==> config.mk <==
export PLATFORM = ihp-sg13g2
export DESIGN_NAME = pwm_mode_ctrl_flat
export DESIGN_NICKNAME = d
export VERILOG_FILES = /design/src/rtl/pwm_mode_ctrl_pkg.sv /design/src/rtl/pwm_mode_ctrl_if.sv /design/src/rtl/pwm_mode_ctrl_wake_timer.sv /design/src/rtl/pwm_mode_ctrl.sv /design/src/flat_wrapper.sv
export SDC_FILE = /design/constraint.sdc
export NUM_CORES = 1
export LEC_CHECK = 0
export BUFFER_PORTS_ARGS = -buffer_cell sg13g2_buf_4
export CAP_MARGIN = 10
export CORE_AREA = 22 22 108 111
export DETAILED_ROUTE_END_ITERATION = 6
export DIE_AREA = 0 0 130 133
export PLACE_DENSITY = 0.69
export SLEW_MARGIN = 10
export SYNTH_ARGS = -nofsm -noshare
export SYNTH_HDL_FRONTEND = slang
export SYNTH_HIERARCHICAL = 1
export SYNTH_SLANG_ARGS = --single-unit
==> constraint.sdc <==
create_clock -name clk_i -period 1.6 [get_ports clk_i]
set_input_delay 0.16 -clock clk_i [delete_from_list [all_inputs] [get_ports clk_i]]
set_output_delay 0.16 -clock clk_i [all_outputs]
set_load 0.01 [all_outputs]
==> src/rtl/pwm_mode_ctrl_pkg.sv <==
// Shared types and constants for the PWM mode controller.
// Latency: n/a (declarations only).
// Backpressure: n/a.
package pwm_mode_pkg;

  typedef enum logic [2:0] {
    ST_SLEEP  = 3'd0,
    ST_WAKING = 3'd1,
    ST_RUN    = 3'd2,
    ST_DRAIN  = 3'd3,
    ST_HOLD   = 3'd4
  } pwm_state_e;

  localparam logic [7:0]  PRESCALE_MIN = 8'h03;
  localparam logic [11:0] COUNTER_TOP  = 12'hFFF;
  localparam int unsigned WAKE_TIMER_W = 16;

  // Prescale values below the minimum would stall the PWM period; clamp up.
  function automatic logic [7:0] prescale_clamp(input logic [7:0] val);
    return (val < PRESCALE_MIN) ? PRESCALE_MIN : val;
  endfunction

endpackage

==> src/rtl/pwm_mode_ctrl_if.sv <==
// Control/status bundle between the register front-end and the mode controller.
// Latency: n/a (wires only).
// Backpressure: none; strobes are single-cycle and always accepted or flagged.
interface pwm_mode_ctrl_if;
  logic        sleep_req_i;
  logic        prescale_wr_i;
  logic [7:0]  prescale_data_i;
  logic        restart_i;
  logic [11:0] counter_i;
  logic [7:0]  prescale_value_o;
  logic        counter_run_o;
  logic        sleep_o;
  logic        restart_ro;
  logic        wr_rejected_o;

  // Register front-end side: drives requests, observes status.
  modport master (
    output sleep_req_i, prescale_wr_i, prescale_data_i, restart_i, counter_i,
    input  prescale_value_o, counter_run_o, sleep_o, restart_ro, wr_rejected_o
  );

  // Controller side.
  modport slave (
    input  sleep_req_i, prescale_wr_i, prescale_data_i, restart_i, counter_i,
    output prescale_value_o, counter_run_o, sleep_o, restart_ro, wr_rejected_o
  );
endinterface

==> src/rtl/pwm_mode_ctrl_wake_timer.sv <==
// Oscillator-stabilise down-counter: load, decrement, flag when the count reaches zero.
// Latency: zero_nxt_o is combinational from the count register (no input path).
// Backpressure: none; any cycle without load or decrement clears the count.
module pwm_wake_timer
  import pwm_mode_pkg::*;
(
  input  logic                    clk_i,
  input  logic                    rst_ni,
  input  logic                    load_i,
  input  logic                    dec_i,
  input  logic [WAKE_TIMER_W-1:0] load_val_i,
  output logic                    zero_nxt_o
);

  logic [WAKE_TIMER_W-1:0] cnt_q;

  // Count hits zero on this cycle's decrement (or is already there).
  assign zero_nxt_o = (cnt_q <= WAKE_TIMER_W'(1));

  // Load on entry, decrement while waking, discard otherwise.
  always_ff @(posedge clk_i or negedge rst_ni) begin
    if (!rst_ni) begin
      cnt_q <= '0;
    end else if (load_i) begin
      cnt_q <= load_val_i;
    end else if (dec_i) begin
      if (cnt_q != '0) cnt_q <= cnt_q - WAKE_TIMER_W'(1);
    end else begin
      cnt_q <= '0;
    end
  end

endmodule

==> src/rtl/pwm_mode_ctrl.sv <==
// PWM mode FSM (SLEEP/WAKING/RUN/DRAIN/HOLD) gating the prescaled counter; optional PWM_MODE_EXTCLK_EN adds extclk_i to skip WAKING.
// Latency: every output registered, one cycle after the causing input edge.
// Backpressure: none; prescale writes outside SLEEP are dropped and flagged for one cycle.
module pwm_mode_ctrl
  import pwm_mode_pkg::*;
#(
  parameter int unsigned WAKE_CYCLES    = 16,
  parameter logic [7:0]  PRESCALE_RESET = 8'h1E
) (
  input  logic             clk_i,
  input  logic             rst_ni,
`ifdef PWM_MODE_EXTCLK_EN
  input  logic             extclk_i,
`endif
  pwm_mode_ctrl_if.slave   bus
);

  pwm_state_e state_q;
  logic [7:0] prescale_q;
  logic       run_q;
  logic       sleep_q;
  logic       restart_q;
  logic       wr_rejected_q;
  logic       ext_wake;
  logic       timer_load;
  logic       timer_dec;
  logic       timer_zero;

`ifdef PWM_MODE_EXTCLK_EN
  assign ext_wake = extclk_i;
`else
  assign ext_wake = 1'b0;
`endif

  // Timer is armed on leaving SLEEP and only counts while still waking.
  assign timer_load = (state_q == ST_SLEEP) && !bus.sleep_req_i && !ext_wake;
  assign timer_dec  = (state_q == ST_WAKING) && !bus.sleep_req_i;

  pwm_wake_timer u_wake_timer (
    .clk_i      (clk_i),
    .rst_ni     (rst_ni),
    .load_i     (timer_load),
    .dec_i      (timer_dec),
    .load_val_i (WAKE_TIMER_W'(WAKE_CYCLES)),
    .zero_nxt_o (timer_zero)
  );

  // Mode FSM; outputs are set alongside each transition so they stay registered.
  always_ff @(posedge clk_i or negedge rst_ni) begin
    if (!rst_ni) begin
      state_q       <= ST_SLEEP;
      prescale_q    <= PRESCALE_RESET;
      run_q         <= 1'b0;
      sleep_q       <= 1'b1;
      restart_q     <= 1'b0;
      wr_rejected_q <= 1'b0;
    end else begin
      wr_rejected_q <= bus.prescale_wr_i && (state_q != ST_SLEEP);
      if (bus.prescale_wr_i && (state_q == ST_SLEEP)) begin
        prescale_q <= prescale_clamp(bus.prescale_data_i);
      end

      case (state_q)
        ST_SLEEP: begin
          if (!bus.sleep_req_i) begin
            sleep_q <= 1'b0;
            if (!ext_wake) begin
              state_q <= ST_WAKING;
            end else if (restart_q) begin
              state_q <= ST_HOLD;
            end else begin
              state_q <= ST_RUN;
              run_q   <= 1'b1;
            end
          end
        end
        ST_WAKING: begin
          if (bus.sleep_req_i) begin
            state_q <= ST_SLEEP;
            sleep_q <= 1'b1;
          end else if (timer_zero) begin
            if (restart_q) begin
              state_q <= ST_HOLD;
            end else begin
              state_q <= ST_RUN;
              run_q   <= 1'b1;
            end
          end
        end
        ST_RUN: begin
          if (bus.sleep_req_i) begin
            if (bus.counter_i == COUNTER_TOP) begin
              state_q <= ST_SLEEP;
              run_q   <= 1'b0;
              sleep_q <= 1'b1;
            end else begin
              state_q <= ST_DRAIN;
            end
          end
        end
        ST_DRAIN: begin
          if (!bus.sleep_req_i) begin
            state_q <= ST_RUN;
          end else if (bus.counter_i == COUNTER_TOP) begin
            state_q   <= ST_SLEEP;
            run_q     <= 1'b0;
            sleep_q   <= 1'b1;
            restart_q <= 1'b1;
          end
        end
        ST_HOLD: begin
          if (bus.sleep_req_i) begin
            state_q <= ST_SLEEP;
            sleep_q <= 1'b1;
          end else if (bus.restart_i) begin
            state_q   <= ST_RUN;
            run_q     <= 1'b1;
            restart_q <= 1'b0;
          end
        end
        default: begin
          state_q <= ST_SLEEP;
          run_q   <= 1'b0;
          sleep_q <= 1'b1;
        end
      endcase
    end
  end

  assign bus.prescale_value_o = prescale_q;
  assign bus.counter_run_o    = run_q;
  assign bus.sleep_o          = sleep_q;
  assign bus.restart_ro       = restart_q;
  assign bus.wr_rejected_o    = wr_rejected_q;

endmodule

==> src/flat_wrapper.sv <==
// flat-port wrapper written by rule: the top's interface ports become plain ports
module pwm_mode_ctrl_flat import pwm_mode_pkg::*;
#(
  parameter int unsigned WAKE_CYCLES    = 16,
  parameter logic [7:0]  PRESCALE_RESET = 8'h1E
)
  (clk_i, rst_ni, bus_sleep_req_i, bus_prescale_wr_i, bus_prescale_data_i, bus_restart_i, bus_counter_i, bus_prescale_value_o, bus_counter_run_o, bus_sleep_o, bus_restart_ro, bus_wr_rejected_o);
  pwm_mode_ctrl_if bus_i ();
  input  logic clk_i;
  input  logic rst_ni;
  input wire logic [$bits(bus_i.sleep_req_i)-1:0] bus_sleep_req_i;
  input wire logic [$bits(bus_i.prescale_wr_i)-1:0] bus_prescale_wr_i;
  input wire logic [$bits(bus_i.prescale_data_i)-1:0] bus_prescale_data_i;
  input wire logic [$bits(bus_i.restart_i)-1:0] bus_restart_i;
  input wire logic [$bits(bus_i.counter_i)-1:0] bus_counter_i;
  output wire logic [$bits(bus_i.prescale_value_o)-1:0] bus_prescale_value_o;
  output wire logic [$bits(bus_i.counter_run_o)-1:0] bus_counter_run_o;
  output wire logic [$bits(bus_i.sleep_o)-1:0] bus_sleep_o;
  output wire logic [$bits(bus_i.restart_ro)-1:0] bus_restart_ro;
  output wire logic [$bits(bus_i.wr_rejected_o)-1:0] bus_wr_rejected_o;
  assign bus_i.sleep_req_i = bus_sleep_req_i;
  assign bus_i.prescale_wr_i = bus_prescale_wr_i;
  assign bus_i.prescale_data_i = bus_prescale_data_i;
  assign bus_i.restart_i = bus_restart_i;
  assign bus_i.counter_i = bus_counter_i;
  assign bus_prescale_value_o = bus_i.prescale_value_o;
  assign bus_counter_run_o = bus_i.counter_run_o;
  assign bus_sleep_o = bus_i.sleep_o;
  assign bus_restart_ro = bus_i.restart_ro;
  assign bus_wr_rejected_o = bus_i.wr_rejected_o;
  pwm_mode_ctrl #(.WAKE_CYCLES(WAKE_CYCLES), .PRESCALE_RESET(PRESCALE_RESET)) u_core (.clk_i(clk_i), .rst_ni(rst_ni), .bus(bus_i));
endmodule
==> flow_summary.json, run 1 <==
{
  "synth-main-ff-cell": "dfrbpq_1",
  "cpPeakStageDelay_ns": 0.32,
  "drt-vias-per-instance": 6.04,
  "cts.path.max_buffers": 2,
  "clk_latency_ns": 0.22,
  "startpoint_type": "flip-flop",
  "drv_fanout": 0,
  "vias": 1672,
  "avgSynthCellArea_um2": 15.5,
  "port-buffer-count": 36,
  "drcViolationCount": 0,
  "routedWlPerCell_um": 22.7,
  "netSwitchingPower_mw": 0.593,
  "cts_htree_levels": 3,
  "netlist.area_leader.share_pct": 47.7,
  "synth.most_common_cell": "dfrbpq_1",
  "grtUsageTotal_pct": 5.30,
  "cts_resized": 0,
  "antenna_found_initial": 0,
  "syn-cell-area_um2": 3180,
  "setup_viol_count_final": 0,
  "grt_setup_unrepaired": "no",
  "synth_cell_types": 30,
  "numCtsBuffers": 9,
  "fin_crit_ns": 1.42,
  "path_delay_family": "simple AND/OR/NAND/NOR gates",
  "seqPwrFrac_pct": 55.3,
  "cts_hold_buf": 0,
  "switching_share_pct": 24.9,
  "grt_pass1_vias": 1667,
  "cp_data_arrival_time_ns": 1.51,
  "drt_first_pass_iters": 4,
  "synth_area_leader_cell": "dfrbpq_1",
  "cts_root_buf": "buf_4",
  "overflow": 0,
  "p_leak_nw": 238,
  "postRouteWirelength_mm": 6.28,
  "place_congestion": 0.559,
  "fp.dieW_um": 130,
  "grt_pass1_wl_mm": 10.2,
  "clock-sinks": 31,
  "placed_cells": 267,
  "cts_setup_buffers": 0,
  "dp.final_hpwl_mm": 4.88,
  "clkPwrFrac_pct": 16.8,
  "synth_seq_cells": 31,
  "cp_cell_sequence": "nor3_2 > nand4_1 > nor4_1 > nand2b_1 > o21ai_1 > a221oi_1 > a21oi_1",
  "fin_crit_sh_pct": 88.5,
  "run_status": "completed",
  "relSlewSlack_pct": 87.1,
  "drive_above_1_share_pct": 18.4,
  "skew_ns": 0.00460,
  "cpMaxStageDelayCell": "nor4_1",
  "syn2layout_area_growth_pct": 26.4,
  "postRouteAntennaNets": 0,
  "p_per_area_nw_per_um2": 591,
  "clk_pin_slew_worst_paths_ns": 0.04,
  "die-area_um2": 17300,
  "path_buf_inv": 0,
  "max_freq_mhz": 706,
  "synth.cells.most_frequent": "dfrbpq_1 (31), nand2_1 (21), o21ai_1 (17)",
  "grt_start_max_net_pins": 9,
  "p_int_mw": 1.79,
  "worst_ep_required_time_ns": 1.70,
  "tap_cells": 0,
  "worstMarginPinSlew_ns": 0.324,
  "yosysSeqAreaShare_pct": 47.7,
  "ys_warn_count": 5,
  "max-cap-violations": 0,
  "io_pins": 37,
  "drv_slew": 0,
  "cts_tree": "built",
  "rows": 23,
  "path_class": "flip-flop to flip-flop",
  "cp_max_fo": 6,
  "combPwrFrac_pct": 28.0,
  "drt_iter0_markers": 119,
  "worst_ir_drop_vdd_uv": 3860,
  "final_hold_viol_count": 0,
  "coreArea_um2": 7470,
  "stdcell_count": 277,
  "hp-class": "primary input to flip-flop",
  "antennaDiodeCount": 0,
  "fin_tns_setup_ns": 0,
  "initial_core_util_pct": 42.6,
  "endpoint_kind": "flip-flop",
  "nets": 303,
  "die_h_um": 133,
  "synth.area.top_cells": "dfrbpq_1 (48%), o21ai_1 (4.8%), nand2_1 (4.8%)",
  "synth_cells": 205
}
==> kinds of logic (layout without fill, tap and decap cells) <==
group           count (synthesis)  after routing  synth area share [%]
compound gates                 45             45                  14.5
xor+xnor                        2              2                 0.912
buf+inv                        17             73                  3.53
flops                          31             31                  47.7
mux                             5              5                  2.85
other cells                     2             18                 0.456
simple gates                  103            103                  30.1
==> per-layer routing <==
metal	routed length, µm	GRT usage [%]	vias up	part of all wire, %
Metal1	-	-	886	-
Metal2	3320	14.1	755	53
Metal3	2810	7.98	31	45
Metal4	157	0	0	2.5
Metal5	0	0	-	0
==> stage by stage <==
stage	util, %	worst slack [ns]	hold slack (ns)	total power [mW]	instance area, µm²
floorplan	-	0.207	0.241	1.70	3300
global placement	52.1	0.204	0.273	1.99	3890
detailed placement	52.1	0.210	0.276	1.99	3890
CTS	53.9	0.201	0.0849	2.40	4020
global route	53.9	0.0603	0.0718	2.51	4020
finish	53.9	0.184	0.0958	2.38	4020
==> path summary, 6_finish.rpt <==
check,from,to,slack (ns),cells after the start
setup / recovery,u_core/u_wake_timer/cnt_q[6]$_DFFE_PN0P_,u_core/bus.counter_run_o$_DFFE_PN0P_,0.18,7
hold / removal,bus_prescale_data_i[4],u_core/bus.prescale_value_o[4]$_DFFE_PN1P_,0.1,2
setup reg to reg,u_core/u_wake_timer/cnt_q[6]$_DFFE_PN0P_,u_core/bus.counter_run_o$_DFFE_PN0P_,0.18,7
hold reg to reg,u_core/bus.prescale_value_o[0]$_DFFE_PN0P_,u_core/bus.prescale_value_o[0]$_DFFE_PN0P_,0.28,2
max in group asynchronous,rst_ni,u_core/bus.wr_rejected_o$_DFF_PN0_,1.04,3
min in group asynchronous,rst_ni,u_core/u_wake_timer/cnt_q[10]$_DFFE_PN0P_,0.16,1
==> cells in the final DEF, fill, tap and decap left out, types with 2 or more instances in the layout <==
master and count:
nor2b_1 8, or3_1 3, a221oi_1 5, nand4_1 9
nand3_1 8, and2_1 4, nor2_1 14, nor3_2 4
or2_1 5, nor3_1 8, nor4_1 6, a21oi_1 12
buf_1 15, a22oi_1 8, xor2_1 2, nand2b_1 8
nand2_1 21, o21ai_1 17, buf_4 45, inv_1 12
mux2_1 5, a21o_1 3, dfrbpq_1 31, tielo 17
and4_1 2
==> power by group through the flow <==
stage	clock network, mW	registers (mW)	logic (mW)
2_1_floorplan	0	1.33	0.374
3_3_place_gp	0	1.33	0.665
3_5_place_dp	0	1.33	0.664
4_1_cts	0.410	1.32	0.670
5_1_grt	0.446	1.33	0.740
6_report	0.399	1.31	0.665
==> sequential cells by signal, summed over array words and instances (netlist names) <==
| register | cells |
|---|---|
| u_core/bus.prescale_value_o | 8 |
| u_core/bus.sleep_o | 1 |
| u_core/bus.wr_rejected_o | 1 |
| u_core/bus.restart_ro | 1 |
| u_core/u_wake_timer/cnt_q | 16 |
| u_core/bus.counter_run_o | 1 |
| u_core/state_q | 3 |
==> final cells by class <==
type                    count  area, µm²
clock inverters             1       5.44
repair buffers             52        640
flip-flops and latches     31       1520
multi-input cells         155       1540
fillers                   430       3450
tie cells                  18        131
inverters                  11       59.9
clock buffers               9        131
Note: power is estimated with default switching activity, not from simulation.
==> inputs of run 2 (changes only) <==
--- a/config.mk
+++ b/config.mk
@@ -7,9 +7,9 @@
 export LEC_CHECK = 0
 export BUFFER_PORTS_ARGS = -buffer_cell sg13g2_buf_4
 export CAP_MARGIN = 10
-export CORE_AREA = 22 22 108 111
+export CORE_AREA = 20 20 106 109
 export DETAILED_ROUTE_END_ITERATION = 6
-export DIE_AREA = 0 0 130 133
+export DIE_AREA = 0 0 126 129
 export PLACE_DENSITY = 0.69
 export SLEW_MARGIN = 10
 export SYNTH_ARGS = -nofsm -noshare
==> run 2 against run 1 <==
Compared with the run above:
- die area down 6.0%
- global-route usage grew 0.40 points
- combinational power up 2%
- critical endpoint unchanged
==> flow_summary.json, run 2 (same netlist as run 1, synthesis figures left out) <==
{
  "die-area_um2": 16300,
  "p_leak_nw": 209,
  "clock-sinks": 31,
  "postRouteWirelength_mm": 6.30,
  "hold_depth": 2,
  "path_class": "flip-flop to flip-flop",
  "grtUsageTotal_pct": 5.70,
  "max_freq_mhz": 714,
  "largest_register_ffs": 16,
  "final_cell_mix": "buf_4 (45), dfrbpq_1 (31), nand2_1 (21)",
  "cts_resized": 0,
  "rr_worst_depth": 7,
  "vias": 1660,
  "postRouteAntennaNets": 0,
  "cp_data_arrival_time_ns": 1.50,
  "min_from": "bus_prescale_wr_i",
  "drcViolationCount": 0,
  "p_int_mw": 1.79,
  "top_register": "u_core/u_wake_timer/cnt_q",
  "final_hold_viol_count": 0,
  "r2r-end": "u_core/bus.counter_run_o$_DFFE_PN0P_",
  "place_congestion": 0.482,
  "min_delay_worst_endpoint": "u_core/bus.wr_rejected_o$_DFF_PN0_",
  "initial_core_util_pct": 44.8,
  "fin_crit_ns": 1.40,
  "hp-class": "primary input to flip-flop",
  "grt_start_max_net_pins": 9,
  "metal2_usage_pct": 14.8,
  "drv_fanout": 0,
  "ff2ff_setup_slack_ns": 0.20,
  "fin_tns_setup_ns": 0,
  "grt_setup_unrepaired": "no",
  "worstMarginPinSlew_ns": 0.340,
  "overflow": 0,
  "max-cap-violations": 0,
  "relSlewSlack_pct": 86.4,
  "grt_pass1_vias": 1664,
  "clkPwrFrac_pct": 16.5,
  "clk_pin_slew_worst_paths_ns": 0.04,
  "run_status": "completed",
  "busiest_layer": "Metal2",
  "cts_htree_levels": 3,
  "netSwitchingPower_mw": 0.595,
  "switching_share_pct": 24.9,
  "drt-vias-per-instance": 5.93,
  "antenna_found_initial": 0,
  "tap_cells": 0,
  "dp.final_hpwl_mm": 4.93,
  "p_per_area_nw_per_um2": 590,
  "cts_root_buf": "buf_4",
  "clk_latency_ns": 0.23,
  "drt_iter0_markers": 60,
  "drt_first_pass_iters": 4,
  "finalPower_mw": 2.39,
  "cts_setup_buffers": 0,
  "drv_slew": 0,
  "grt_use_metal4_pct": 0,
  "syn2layout_area_growth_pct": 27.0,
  "numCtsBuffers": 9,
  "grt_pass1_wl_mm": 10.1,
  "combPwrFrac_pct": 28.4,
  "cts.path.max_buffers": 2,
  "routedWlPerCell_um": 22.5,
  "coreArea_um2": 7110,
  "rows": 22,
  "antennaDiodeCount": 0,
  "nets": 306,
  "cts_hold_buf": 0,
  "cts_tree": "built",
  "drive_above_1_share_pct": 17.9,
  "seqPwrFrac_pct": 55.1,
  "die_h_um": 129,
  "worst_ep_required_time_ns": 1.70,
  "worst_ir_drop_vdd_uv": 4410,
  "cp_max_fo": 6,
  "fin_crit_sh_pct": 87.6,
  "endpoint_kind": "flip-flop",
  "crit-reg2reg-launch": "u_core/u_wake_timer/cnt_q[5]$_DFFE_PN0P_",
  "io_pins": 37,
  "port-buffer-count": 36,
  "setup_viol_count_final": 0,
  "startpoint_type": "flip-flop",
  "fp.dieW_um": 126,
  "layout_commonest_cell": "buf_4",
  "gr-usage-metal3_pct": 8.84,
  "skew_ns": 0.00628,
  "holdWs_ns": 0.0895
}
-- run 2: area by class of cell --
| class | instances | area (µm²) |
|---|---|---|
| clock buffer | 9 | 131 |
| fill | 412 | 3060 |
| tie | 18 | 131 |
| sequential | 31 | 1520 |
| multi-input combinational | 155 | 1540 |
| inverter | 11 | 59.9 |
| timing repair buffer | 55 | 660 |
| clock inverter | 1 | 5.44 |
-- run 2: how the worst max path moves through the flow --
stage | start | end | depth (start not counted)
5_1_grt | u_core/u_wake_timer/cnt_q[6]$_DFFE_PN0P_ | u_core/bus.counter_run_o$_DFFE_PN0P_ | 7
4_1_cts | u_core/u_wake_timer/cnt_q[5]$_DFFE_PN0P_ | u_core/bus.counter_run_o$_DFFE_PN0P_ | 7
3_5_place_dp | u_core/u_wake_timer/cnt_q[6]$_DFFE_PN0P_ | u_core/bus.counter_run_o$_DFFE_PN0P_ | 7
2_1_floorplan | u_core/u_wake_timer/cnt_q[11]$_DFFE_PN0P_ | u_core/bus.counter_run_o$_DFFE_PN0P_ | 7
6_report | u_core/u_wake_timer/cnt_q[5]$_DFFE_PN0P_ | u_core/bus.counter_run_o$_DFFE_PN0P_ | 7
3_3_place_gp | bus_sleep_req_i | u_core/u_wake_timer/cnt_q[14]$_DFFE_PN0P_ | 8
-- run 2: power groups by stage --
stage | registers (mW) | logic (mW) | clock network, mW
floorplan | 1.33 | 0.374 | 0
global placement | 1.32 | 0.678 | 0
detailed placement | 1.33 | 0.683 | 0
CTS | 1.31 | 0.686 | 0.405
global route | 1.33 | 0.749 | 0.445
finish | 1.31 | 0.678 | 0.393
-- run 2: critical path: stages (launching register included) --
cell      delay (ns)
dfrbpq_1        0.22
nor3_2          0.20
nand4_1         0.19
nor4_1          0.30
nand2b_1        0.11
o21ai_1         0.10
a221oi_1        0.09
a21oi_1         0.07
-- run 2: routing by layer --
layer	up-vias	wire length (µm)	share of wire [%]
Metal1	892	-	-
Metal2	739	3420	54
Metal3	27	2740	44
Metal4	2	120	1.9
Metal5	-	7	0.11
-- run 2: through the flow --
stage	utilization [%]	worst slack, ns	cell area, µm²	cells
2_1_floorplan	-	0.207	3300	221
4_1_cts	56.9	0.200	4040	280
3_3_place_gp	55.0	0.256	3910	270
6_report	56.9	0.199	4040	280
3_5_place_dp	55.0	0.212	3910	270
5_1_grt	56.9	0.0255	4040	280
==> inputs of run 3 (changes only) <==
==> constraint.sdc (replaced) <==
create_clock -name clk_i -period 1.6 [get_ports clk_i]
set_input_delay 0.08 -clock clk_i [delete_from_list [all_inputs] [get_ports clk_i]]
set_output_delay 0.08 -clock clk_i [all_outputs]
set_load 0.01 [all_outputs]
==> run 3 against run 2 <==
Compared with the run above:
- non-clock buffer count decreased by 3
- via count shrank 1.7%
- final cell count fell by 1.1%
- critical endpoint unchanged
==> flow_summary.json, run 3 (same netlist as run 1, synthesis figures left out) <==
{
  "io_pins": 37,
  "cpPeakStageDelay_ns": 0.24,
  "cts_root_buf": "buf_4",
  "path_class": "flip-flop to flip-flop",
  "cp_data_arrival_time_ns": 1.45,
  "clk_latency_ns": 0.22,
  "drt-vias-per-instance": 5.89,
  "final_cell_mix": "buf_4 (45), dfrbpq_1 (31), nand2_1 (21)",
  "rows": 22,
  "nets": 303,
  "die_h_um": 129,
  "drt_first_pass_iters": 4,
  "placed_area_um2": 3880,
  "max-cap-violations": 0,
  "path_delay_family": "simple AND/OR/NAND/NOR gates",
  "run_status": "completed",
  "worst_ir_drop_vdd_uv": 3110,
  "final_cell_area_um2": 4040,
  "routedWlPerCell_um": 22.0,
  "relSlewSlack_pct": 86.2,
  "grt_start_max_net_pins": 9,
  "cts_setup_buffers": 0,
  "startpoint_type": "flip-flop",
  "fin_crit_sh_pct": 84.6,
  "final_hold_viol_count": 0,
  "drv_fanout": 0,
  "worstMarginPinSlew_ns": 0.345,
  "antennaDiodeCount": 0,
  "cp_max_fo": 6,
  "drv_slew": 0,
  "clk_pin_slew_worst_paths_ns": 0.04,
  "drive_above_1_share_pct": 18.8,
  "die-area_um2": 16300,
  "grt_setup_unrepaired": "no",
  "top_register": "u_core/u_wake_timer/cnt_q",
  "numCtsBuffers": 9,
  "coreArea_um2": 7110,
  "setup_viol_count_final": 0,
  "grtUsageTotal_pct": 5.55,
  "port-buffer-count": 36,
  "cts.path.max_buffers": 2,
  "cpMaxStageDelayCell": "nor4_2",
  "dp_slack_ns": 0.138,
  "postRouteAntennaNets": 0,
  "largest_register_ffs": 16,
  "path_buf_inv": 0,
  "endpoint_kind": "flip-flop",
  "clock-sinks": 31,
  "max_freq_mhz": 739,
  "fin_crit_ns": 1.35,
  "p_leak_nw": 213,
  "syn2layout_area_growth_pct": 27.0,
  "initial_core_util_pct": 44.8,
  "drcViolationCount": 0,
  "worst_ep_required_time_ns": 1.70,
  "cts_htree_levels": 3,
  "postRouteWirelength_mm": 6.10,
  "hp-class": "primary input to flip-flop",
  "vias": 1632,
  "setup_ws_ns": 0.247,
  "tap_cells": 0,
  "fin_tns_setup_ns": 0,
  "place_congestion": 0.486,
  "cp_cell_sequence": "nor3_2 > nand4_1 > nor4_2 > nand2b_1 > o21ai_1 > a221oi_1 > a21oi_1",
  "layout_commonest_cell": "buf_4",
  "grt_pass1_wl_mm": 9.93,
  "fp.dieW_um": 126,
  "drt_iter0_markers": 52,
  "p_per_area_nw_per_um2": 585,
  "dp.final_hpwl_mm": 4.72,
  "skew_ns": 0.00282,
  "grt_pass1_vias": 1697,
  "antenna_found_initial": 0,
  "cts_tree": "built",
  "overflow": 0,
  "final_core_util_pct": 56.9
}
run 3: power by group:
part           switching (mW)  internal (mW)
combinational           0.340          0.331
clock                   0.177          0.207
sequential             0.0616           1.25
total                   0.579           1.79
run 3: path summary, 6_finish.rpt:
| path | from | end | slack [ns] | cells past startpoint |
|---|---|---|---|---|
| max | u_core/u_wake_timer/cnt_q[5]$_DFFE_PN0P_ | u_core/bus.counter_run_o$_DFFE_PN0P_ | 0.25 | 7 |
| min | bus_prescale_data_i[4] | u_core/bus.prescale_value_o[4]$_DFFE_PN1P_ | 0.02 | 2 |
| max reg2reg | u_core/u_wake_timer/cnt_q[5]$_DFFE_PN0P_ | u_core/bus.counter_run_o$_DFFE_PN0P_ | 0.25 | 7 |
| min reg2reg | u_core/bus.prescale_value_o[4]$_DFFE_PN1P_ | u_core/bus.prescale_value_o[4]$_DFFE_PN1P_ | 0.28 | 2 |
| max in group asynchronous | rst_ni | u_core/bus.prescale_value_o[7]$_DFFE_PN0P_ | 1.09 | 3 |
| min in group asynchronous | rst_ni | u_core/u_wake_timer/cnt_q[13]$_DFFE_PN0P_ | 0.06 | 1 |
run 3: what timing repair did:
| action | CTS | global route |
|---|---|---|
| endpoints found under the hold margin | 0 | 1 |
| setup endpoints to repair | 0 | 1 |
| resized for setup | 0 | 1 |
| hold buffers | 0 | 1 |
run 3: layer usage:
metal | wire length, µm | vias to the layer above | global-route usage [%] | part of all wire (%)
Metal5 | 0 | - | 0 | 0
Metal4 | 89 | 0 | 0 | 1.5
Metal2 | 3380 | 724 | 14.5 | 55
Metal1 | - | 888 | - | -
Metal3 | 2630 | 20 | 8.53 | 43
run 3: stage by stage:
step	power (mW)	instances	hold WS, ns
2_1_floorplan	1.70	221	0.161
3_3_place_gp	1.98	266	0.239
3_5_place_dp	1.99	266	0.243
4_1_cts	2.38	276	0.0111
5_1_grt	2.50	277	0.0136
6_report	2.37	277	0.0218
run 3: area by class of cell:
| class | instances | area, µm² |
|---|---|---|
| fillers | 400 | 3060 |
| clock buffers | 9 | 131 |
| multi-input cells | 155 | 1550 |
| flip-flops and latches | 31 | 1520 |
| tie cells | 18 | 131 |
| repair buffers | 52 | 650 |
| inverters | 11 | 59.9 |
| clock inverters | 1 | 5.44 |
